===== src/rtl/fetch_stage.sv =====
// fetch_stage: 8-bit PC instruction fetch with a 2-entry queue feeding IF/ID.
module fetch_stage (
  input  logic        clk,
  input  logic        rst_n,
  input  logic        stall,
  input  logic        redirect,
  input  logic [7:0]  redirect_pc,
  output logic        imem_req,
  output logic [7:0]  imem_addr,
  input  logic        imem_ready,
  input  logic [31:0] imem_rdata,
  output logic [7:0]  PC,
  output logic [31:0] instruction,
  output logic        PC_valid
);
  typedef enum logic [1:0] {IDLE, FETCH, DRAIN} state_t;
  state_t      state, state_n;
  logic [7:0]  fetch_pc, fetch_pc_n, stale_addr, target;
  logic [7:0]  q_pc [2];
  logic [31:0] q_ins [2];
  logic [1:0]  count, count_n;
  logic        done, push, pop, slot;
  assign target      = redirect_pc & 8'hFC;
  assign imem_req    = state != IDLE;
  assign imem_addr   = state == DRAIN ? stale_addr : fetch_pc;
  assign done        = imem_req && imem_ready;
  assign PC_valid    = count != 2'd0;
  assign PC          = PC_valid ? q_pc[0] : 8'd0;
  assign instruction = PC_valid ? q_ins[0] : 32'd0;
  assign pop         = PC_valid && !stall && !redirect;
  assign push        = state == FETCH && done && !redirect;
  assign count_n     = redirect ? 2'd0 : count + {1'b0, push} - {1'b0, pop};
  // A push only happens with count<=1, so the free slot is count-pop.
  assign slot        = count[0] && !pop;
  always_comb begin
    state_n    = state;
    fetch_pc_n = fetch_pc;
    case (state)
      IDLE: begin
        if (redirect) fetch_pc_n = target;
        if (count_n < 2'd2) state_n = FETCH;
      end
      FETCH: begin
        if (redirect) begin
          fetch_pc_n = target;
          state_n    = imem_ready ? FETCH : DRAIN;
        end else if (imem_ready) begin
          fetch_pc_n = fetch_pc + 8'd4;
          state_n    = count_n < 2'd2 ? FETCH : IDLE;
        end
      end
      DRAIN: begin
        if (redirect) fetch_pc_n = target;
        if (imem_ready) state_n = FETCH;
      end
      default: state_n = IDLE;
    endcase
  end
  always_ff @(posedge clk) begin
    if (!rst_n) begin
      state      <= IDLE;
      fetch_pc   <= 8'd0;
      stale_addr <= 8'd0;
      count      <= 2'd0;
    end else begin
      state    <= state_n;
      fetch_pc <= fetch_pc_n;
      count    <= count_n;
      if (state == FETCH && redirect && !imem_ready) stale_addr <= fetch_pc;
      if (pop) begin
        q_pc[0]  <= q_pc[1];
        q_ins[0] <= q_ins[1];
      end
      if (push) begin
        q_pc[slot]  <= fetch_pc;
        q_ins[slot] <= imem_rdata;
      end
    end
  end
endmodule


===== config.mk =====
export PLATFORM = ihp-sg13g2
export DESIGN_NAME = fetch_stage
export DESIGN_NICKNAME = d
export VERILOG_FILES = /design/src/rtl/fetch_stage.sv
export SDC_FILE = /design/constraint.sdc
export NUM_CORES = 1
export LEC_CHECK = 0
export BUFFER_PORTS_ARGS = -buffer_cell sg13g2_buf_2
export CAP_MARGIN = 20
export CORE_ASPECT_RATIO = 1.1
export CORE_MARGIN = 20
export CORE_UTILIZATION = 30
export DETAILED_ROUTE_END_ITERATION = 6
export HOLD_SLACK_MARGIN = 0.03
export PLACE_DENSITY = 0.56
export SLEW_MARGIN = 30
export SYNTH_ARGS = -nofsm -noshare
export SYNTH_HDL_FRONTEND = slang
export SYNTH_SLANG_ARGS = --single-unit

===== constraint.sdc =====
create_clock -name clk -period 2.9 [get_ports clk]
set_clock_uncertainty 0.05 [all_clocks]
set_input_delay 0.58 -clock clk [delete_from_list [all_inputs] [get_ports clk]]
set_output_delay 0.58 -clock clk [all_outputs]
set_load 0.05 [all_outputs]

==> results of run 1 <==
==> state kept, by name (all words and copies together), names as in the netlist <==
| signal | count |
|---|---|
| q_ins | 64 |
| count | 2 |
| q_pc | 12 |
| state | 2 |
| fetch_pc | 6 |
| stale_addr | 6 |
==> area by class of cell <==
class	count	area [um2]
Tie cell	96	696.7
Sequential cell	92	4507
Inverter	3	16.33
Multi-Input combinational cell	315	3302
Clock inverter	4	21.77
Timing Repair Buffer	127	1083
Clock buffer	17	749.3
Fill cell	1717	16490
==> critical path, cell delays in order (launching register included) <==
cell,delay [ps]
dfrbpq_1,200
nor2_1,300
buf_1,250
buf_1,190
nor2b_1,70
buf_2,140
==> power by group <==
| part | switching, mW | internal (mW) |
|---|---|---|
| clock network | 0.389 | 0.829 |
| registers | 0.0448 | 1.91 |
| logic | 0.150 | 0.173 |
==> synthesized netlist by cell type, types with 2 or more instances <==
cell and instances:
a21oi_1 45, a22oi_1 4, and2_1 9, buf_4 6
mux2_1 52, nor2b_1 81, nand3_1 4, nand2_1 43
nor3_2 3, nand3b_1 2, dfrbpq_1 92, o21ai_1 46
nor2_1 9, buf_2 9, nor3_1 6, inv_1 3
nand2b_1 3, buf_8 3, buf_1 25
==> through the flow <==
stage               std cells  setup slack [ps]  area (um2)    util  hold WS [ps]
finish                    654             829.9       10380  0.3863         266.1
global route              654             661.7       10380  0.3863         269.2
CTS                       654             768.0       10380  0.3863         268.4
detailed placement        633             884.5        9605  0.3576         260.6
global placement          633             899.4        9605  0.3576         259.8
floorplan                 549              1380        8943       -         249.7
==> per-layer routing <==
| metal | vias to the layer above | share of wire |
|---|---|---|
| Metal4 | 0 | 0.0021 |
| Metal2 | 1473 | 0.54 |
| Metal5 | - | 0 |
| Metal1 | 1898 | - |
| Metal3 | 14 | 0.46 |
==> worst max path at each step <==
stage               cells past startpoint  startpoint  slack (ps)              end
global placement                        6    redirect         900     q_ins[1][21]
detailed placement                      6    redirect         880     q_ins[1][27]
global route                            5    count[1]         660   instruction[2]
floorplan                               4    count[0]        1380  instruction[22]
finish                                  5    count[1]         830  instruction[11]
CTS                                     5    count[0]         770   instruction[7]
==> logic make-up (layout without fill, tap and decap cells) <==
| group | count (synthesis) | in the layout | synth area share |
|---|---|---|---|
| AOI/OAI and AO/OA | 96 | 96 | 0.1069 |
| xor gates and xnor gates | 1 | 1 | 0.001757 |
| other | 2 | 96 | 0.001757 |
| buffers and inverters | 46 | 151 | 0.05293 |
| and+or+nand+nor | 166 | 166 | 0.1768 |
| DFF | 92 | 92 | 0.5456 |
| muxes | 52 | 52 | 0.1142 |
==> flow_summary_export.csv, run 1 <==
group,metric,value,unit
timing,finalSetupViolations,0,
synth,ys_warn_count,1,
routing,detail_route.vias_per_cell,5.176,
critical_path,cp.arrival,1440,ps
timing,grt_setup_unrepaired,"false",
routing,wl_metal3,6.909,mm
critical_path,cp-start-kind,"flip-flop",
worst_hold_path,hold_depth,1,
critical_path,r2r_slack,1180,ps
layout,layout.nets,697,
layout,drive_gt1_frac,0.1713,
synth,synth_top_area_share,0.5456,
timing,hold_viol,0,
timing,slew_viol_final,0,
synth,ys_seq_elements,92,
timing,slew_headroom,0.8306,
global_routing,grt_use_metal4,0,
clock_tree,post-cts-setup-buffer-count,0,
timing,worstMarginPinSlew,424.7,ps
synth,synthCells,455,
clock_tree,clock_latency,300,ps
critical_path,reg2reg_from,"state[0]",
global_routing,grt_remaining_overflow,0,
outcome,status,"complete, but fails checks",
global_routing,antenna_found_initial,0,
die,coreArea,0.02686,mm2
routing,metal2_length,8.140,mm
job,drv_cap,0,
synth,yosysSeqAreaShare,0.5456,
routing,drtIter0Drc,122,
routing,metal4_length,32,um
global_routing,grt_max_degree,17,
clock_tree,cts_buffer_depth,2,
routing,antenna_left,0,
timing,fmax,483.1,MHz
die,io_pins,95,
critical_path,reg2reg_to,"q_ins[1][9]",
synth,netlist_top_cells_area,"dfrbpq_1 (55%), mux2_1 (11%), nor2b_1 (8.9%)",
synth,synth_area_per_cell,18.16,um2
clock_tree,clock_sinks,92,
global_routing,grtUsageTotal,0.04968,
die,die_x,198.2,um
synth,synth_cell_type_count,29,
clock_tree,ctsHtreeMaxLevel,4,
worst_hold_path,holdCritPathClass,"reg2reg",
global_routing,metal3_usage,0.08251,
die,dieArea,0.04243,mm2
clock_tree,cts_tree,"done",
clock_tree,post_cts_resized,0,
outcome,violations,"fanout limit",
routing,wl,15.08,mm
clock_tree,numCtsBuffers,17,
layout,final_cell_mix,"dfrbpq_1 (92), tiehi (92), buf_2 (89)",
critical_path,path_max_fanout,8,
global_routing,busiest_layer,"Metal2",
die,initial_core_util,0.3075,
critical_path,cp-end-kind,"output pin",
routing,drc_errors,0,
routing,via_count,3385,
worst_hold_path,holdPathEnd,"q_pc[1][7]",
synth,synth_ff_type,"dfrbpq_1",
layout,area_delta_synth_final,25.61,%
power_and_ir_drop,irDropWorstVdd,0.006289,V
die,fp.dieH,214.0,um
worst_hold_path,worstHoldStart,"q_pc[1][7]",
clock_tree,clk_pin_slew_worst_paths,30,ps
routing,routedWlPerCell,23.06,um
clock_tree,hold_buffers,0,
place,io_buffers,88,
layout,antenna_cells,0,
power_and_ir_drop,power,3.494,mW
global_routing,use_metal2,0.1205,
place,dp_hpwl,11.94,mm
global_routing,grt_pass1_wl,23.94,mm
power_and_ir_drop,power_leakage,1078,nW
synth,synth_top_cell_by_area,"dfrbpq_1",
critical_path,r2r_cells,6,
place,place.gp.congestion,0.5071,
critical_path,cp.required,2270,ps
die,taps,0,
power_and_ir_drop,power.density,336.7,mW/mm2
timing,tns,0,ps
die,rows,45,
synth,syn-cell-area,0.008261,mm2
global_routing,grt_pass1_vias,3702,
timing,period_share,0.7138,
timing,drv_fanout,1,
routing,first_pass_iters,4,
clock_tree,root_buffer,"buf_8",
timing,finalCriticalPeriod,2070,ps
critical_path,worstSetupPathType,"reg2out",
No activity file was read; power rests on OpenSTA's default activity.
==> run 2: changes to the inputs <==
clock period = 2 ns   (was 2.9 ns; I/O delays follow)
==> run 2 against run 1 <==
Critical path depth stayed put. Clock power is 44% higher. Clock-buffer cell count stayed put. Total power is 45% higher. Utilization is 0.26 points higher. Worst hold slack worse by 48 ps. Combinational power is 46% higher. Critical path type unchanged. The run still ends with fanout limit unresolved. Cell count is 1.1% higher. Highest routed layer unchanged.
==> flow_summary_export.csv, run 2 (synthesis results as in run 1) <==
group,metric,value,unit
outcome,status,"complete, but fails checks",
outcome,violations,"fanout limit",
timing,drv_fanout,1,
place,io_buffers,88,
layout,antenna_cells,0,
clock_tree,post_cts_resized,0,
power_and_ir_drop,power,5.062,mW
worst_hold_path,holdCritPathClass,"in2reg",
die,rows,45,
clock_tree,cts_tree,"done",
routing,routedWlPerCell,22.65,um
power_and_ir_drop,power.density,484.5,mW/mm2
clock_tree,clock_latency,290,ps
clock_tree,post-cts-setup-buffer-count,0,
timing,whs,218.0,ps
clock_tree,ctsHtreeMaxLevel,4,
critical_path,reg2reg_from,"state[0]",
die,die_x,198.2,um
layout,layout.nets,704,
place,dp_hpwl,11.85,mm
layout,largest-register,"q_ins",
die,initial_core_util,0.3075,
die,fp.dieH,214.0,um
timing,worstMarginPinSlew,411.9,ps
layout,regArea,0.004507,mm2
timing,period_share,0.8868,
clock_tree,cts_buffer_depth,2,
global_routing,grt_pass1_vias,3605,
die,taps,0,
layout,final_cell_mix,"dfrbpq_1 (92), tiehi (92), buf_2 (91)",
critical_path,reg2reg_to,"q_ins[1][9]",
timing,finalSetupViolations,0,
clock_tree,clk_pin_slew_worst_paths,30,ps
global_routing,grt_pass1_wl,23.37,mm
worst_hold_path,holdPathEnd,"q_ins[0][10]",
clock_tree,clock_sinks,92,
clock_tree,numCtsBuffers,17,
layout,nFillCells,1730,
timing,slew_headroom,0.8357,
critical_path,r2r_cells,6,
routing,drtIter0Drc,108,
worst_hold_path,hold_depth,3,
routing,drc_errors,0,
critical_path,path_max_fanout,8,
timing,hold_viol,0,
global_routing,grt_max_degree,17,
timing,tns,0,ps
critical_path,cp.arrival,1320,ps
timing,finalCriticalPeriod,1774,ps
critical_path,cp-start-kind,"flip-flop",
routing,first_pass_iters,4,
job,drv_cap,0,
die,dieArea,0.04243,mm2
routing,via_count,3354,
critical_path,cp.required,1550,ps
timing,slew_viol_final,0,
critical_path,r2r_slack,440,ps
die,coreArea,0.02686,mm2
critical_path,cp-end-kind,"output pin",
routing,metal2_length,8.276,mm
routing,wl,14.97,mm
routing,wl_metal3,6.677,mm
global_routing,grt_remaining_overflow,0,
worst_hold_path,worstHoldStart,"imem_rdata[10]",
layout,utilization,0.3889,
power_and_ir_drop,irDropWorstVdd,0.004263,V
clock_tree,hold_buffers,0,
place,place.gp.congestion,0.5070,
power_and_ir_drop,power_leakage,1074,nW
global_routing,antenna_found_initial,0,
routing,detail_route.vias_per_cell,5.074,
critical_path,worstSetupPathType,"reg2out",
layout,area_delta_synth_final,26.47,%
clock_tree,root_buffer,"buf_8",
layout,reg_top3,"q_ins (64), q_pc (12)",
routing,antenna_left,0,
timing,grt_setup_unrepaired,"false",
global_routing,grtUsageTotal,0.04892,
routing,metal4_length,19,um
layout,drive_gt1_frac,0.1740,
timing,fmax,563.8,MHz
die,io_pins,95,
layout,multi_input_area,0.003302,mm2
layout,largest_register_ffs,64,
[run 2: changes by cell type in the layout (fill, tap and decap cells not counted)]
cell | previous run | this run
buf_1 | 38 | 42
buf_2 | 89 | 91
buf_8 | 1 | 2
[run 2: final cells by class]
| class | count | share of cell area |
|---|---|---|
| Clock buffer | 17 | 0.07173 |
| Clock inverter | 4 | 0.002084 |
| Tie cell | 96 | 0.06669 |
| Multi-Input combinational cell | 315 | 0.3161 |
| Timing Repair Buffer | 134 | 0.1105 |
| Inverter | 3 | 0.001563 |
| Sequential cell | 92 | 0.4314 |
[run 2: where the power goes]
group,total [mW],internal (mW),switching [mW]
Clock,1.76,1.20,0.560
Combinational,0.470,0.253,0.217
Sequential,2.83,2.76,0.0631
Total,5.06,4.22,0.841
[run 2: worst max path at each step]
stage,from,to,cells after the start
after floorplan,count[0],instruction[22],4
after CTS,count[0],instruction[10],5
after global placement,redirect,q_ins[1][11],6
final,count[0],instruction[10],5
after global routing,count[0],instruction[11],5
after detailed placement,redirect,q_ins[0][9],8
[run 2: per-stage QoR]
| stage | setup slack [ps] | cell area [um2] | std cells |
|---|---|---|---|
| after floorplan | 659.8 | 8943 | 549 |
| after global placement | 382.5 | 9676 | 640 |
| after detailed placement | 339.6 | 9676 | 640 |
| after CTS | 131.3 | 10450 | 661 |
| after global routing | 57.77 | 10450 | 661 |
| final | 226.4 | 10450 | 661 |
[run 2: worst max-delay path, stage by stage, from the launching register on]
cell and delay (ps):
dfrbpq_1 200, nor2_1 340, buf_8 180, buf_2 120
nor2b_1 50, buf_2 140
[run 2: per-layer routing]
layer	track usage	share of wire	vias to the layer above
Metal3	0.07844	0.45	10
Metal5	0	0	-
Metal2	0.1223	0.55	1432
Metal1	-	-	1912
Metal4	0	0.0013	0
==> run 3: changes to the inputs <==
CORE_MARGIN = default   (was 20)
clock period = 1.8 ns   (was 2 ns; I/O delays follow)
==> run 3 against run 2 <==
Combinational power rose by 12%. The flow still finishes with violations (fanout limit). Global-route usage is 0.27 points higher. Clock-buffer cell count unchanged. Clock power rose by 11%. Worst setup slack got worse by 110 ps. Critical endpoint is now imem_addr[5]. Die area is 4.8% lower. Largest power group unchanged. Via count is 2.0% higher. Critical path type unchanged. Sequential share of layout area decreased by 0.36 points.
==> flow_summary_export.csv, run 3 (synthesis results as in run 1) <==
group,metric,value,unit
outcome,status,"complete, but fails checks",
outcome,violations,"fanout limit",
layout,drive_gt1_frac,0.1921,
layout,largest-register,"q_ins",
timing,fmax,594.4,MHz
worst_hold_path,holdCritPathClass,"in2reg",
die,taps,0,
job,drv_cap,0,
critical_path,path_max_fanout,7,
power_and_ir_drop,power_frac_comb,0.093,
timing,finalCriticalPeriod,1682,ps
die,fp.dieH,209.0,um
worst_hold_path,holdPathEnd,"q_ins[0][31]",
routing,via_count,3420,
timing,drv_fanout,1,
power_and_ir_drop,swShare,0.1666,
routing,drc_errors,0,
critical_path,cp-startpoint,"state[1]",
routing,first_pass_iters,4,
clock_tree,cts_tree,"done",
routing,drtIter0Drc,117,
clock_tree,numCtsBuffers,17,
layout,antenna_cells,0,
critical_path,cp_top_family,"simple AND/OR/NAND/NOR gates",
die,dieArea,0.04039,mm2
worst_hold_path,hold_depth,3,
timing,slew_viol_final,0,
timing,finalSetupViolations,0,
global_routing,use_metal2,0.1243,
clock_tree,root_buffer,"buf_8",
power_and_ir_drop,switchingPower,0.9381,mW
power_and_ir_drop,seq_power_share,0.558,
die,die_x,193.2,um
critical_path,r2r_cells,7,
global_routing,grt_pass1_wl,23.89,mm
layout,area_delta_synth_final,27.52,%
place,post_dp_cell_area,0.009760,mm2
global_routing,busiest_layer,"Metal2",
layout,final_common_cell,"buf_2",
place,dp_hpwl,11.84,mm
critical_path,critPathBufInv,1,
layout,reg_top3,"q_ins (64), q_pc (12)",
clock_tree,ctsHtreeMaxLevel,4,
global_routing,grt_pass1_vias,3702,
layout,final_cell_mix,"buf_2 (97), dfrbpq_1 (92), tiehi (92)",
timing,hold_viol,0,
clock_tree,cts_buffer_depth,2,
power_and_ir_drop,power.density,534.6,mW/mm2
timing,slew_headroom,0.8480,
critical_path,worstSetupPathType,"reg2out",
layout,layout.nets,704,
global_routing,metal3_usage,0.08513,
critical_path,cp.required,1390,ps
power_and_ir_drop,clkPwrFrac,0.348,
die,initial_core_util,0.3075,
global_routing,antenna_found_initial,0,
die,rows,45,
routing,routedWlPerCell,23.05,um
critical_path,cp-end-kind,"output pin",
worst_hold_path,worstHoldStart,"imem_rdata[31]",
routing,antenna_left,0,
timing,period_share,0.9347,
place,place.gp.congestion,0.4824,
critical_path,cp.arrival,1270,ps
global_routing,grt_use_metal4,0,
critical_path,max_stage_delay,370,ps
routing,detail_route.vias_per_cell,5.174,
timing,worstMarginPinSlew,381.1,ps
critical_path,worstPathCellList,"nor2b_1 -> mux2_1 -> buf_2",
layout,largest_register_ffs,64,
power_and_ir_drop,power.internal,4.693,mW
global_routing,grtUsageTotal,0.05160,
critical_path,critPathSlowestCell,"nor2b_1",
clock_tree,clock_latency,310,ps
layout,utilization,0.3922,
routing,wl,15.23,mm
clock_tree,clk_pin_slew_worst_paths,30,ps
critical_path,r2r_slack,310,ps
critical_path,cp-start-kind,"flip-flop",
global_routing,grt_remaining_overflow,0,
critical_path,reg2reg_to,"q_ins[0][27]",
global_routing,grt_max_degree,17,
place,io_buffers,88,
critical_path,reg2reg_from,"state[0]",
timing,grt_setup_unrepaired,"false",
die,coreArea,0.02686,mm2
clock_tree,clock_sinks,92,
timing,tns,0,ps
die,io_pins,95,
layout,final_cell_area,0.01053,mm2
power_and_ir_drop,irDropWorstVdd,0.003298,V
power_and_ir_drop,power_leakage,1073,nW
run 3: worst max-delay path by stage:
stage	cells after the start	end	slack, ps
6_report	3	imem_addr[5]	120
2_1_floorplan	4	instruction[22]	500
3_3_place_gp	8	q_ins[0][22]	220
4_1_cts	5	PC[6]	9
5_1_grt	3	imem_addr[7]	40
3_5_place_dp	8	q_ins[0][22]	200
run 3: area by class of cell:
cell class / instances / area (um2)
tie cells: 96 / 696.7
clock buffers: 17 / 749.3
inverters: 3 / 16.33
repair buffers: 134 / 1237
multi-input cells: 315 / 3306
fillers: 1725 / 16330
flip-flops and latches: 92 / 4507
clock inverters: 4 / 21.77
run 3: metrics by stage:
stage / setup WS [ps] / power (mW) / instances / hold WS [ps]
floorplan: 499.8 / 3.564 / 549 / 249.7
CTS: 9.152 / 5.681 / 661 / 140.7
global placement: 223.3 / 3.675 / 640 / 231.9
finish: 117.5 / 5.632 / 661 / 159.7
detailed placement: 195.5 / 3.693 / 640 / 247.1
global route: 36.62 / 5.854 / 661 / 68.22
run 3: what timing repair did:
action | CTS | global route
setup endpoints to repair | 0 | 15
hold buffers | 0 | 0
resized for setup | 0 | 1
setup buffers | 0 | 0
run 3: metal layers:
metal | vias to the layer above | wire length (um)
Metal1 | 1907 | -
Metal2 | 1493 | 8390
Metal3 | 20 | 6775
Metal4 | 0 | 66
Metal5 | - | 0
run 3: power by group through the flow:
stage	Clock [mW]	Combinational, mW	Sequential (mW)
floorplan	0	0.428	3.14
global route	2.12	0.576	3.16
global placement	0	0.509	3.17
detailed placement	0	0.522	3.17
CTS	2.01	0.525	3.15
finish	1.96	0.525	3.14
run 3: worst register-to-register path: stages (launching register included):
cell and delay (ps):
dfrbpq_1 250, nor2b_2 210, nand2_2 130, nor3_2 190, buf_1 220, buf_1 210, nand2_1 90, o21ai_1 40
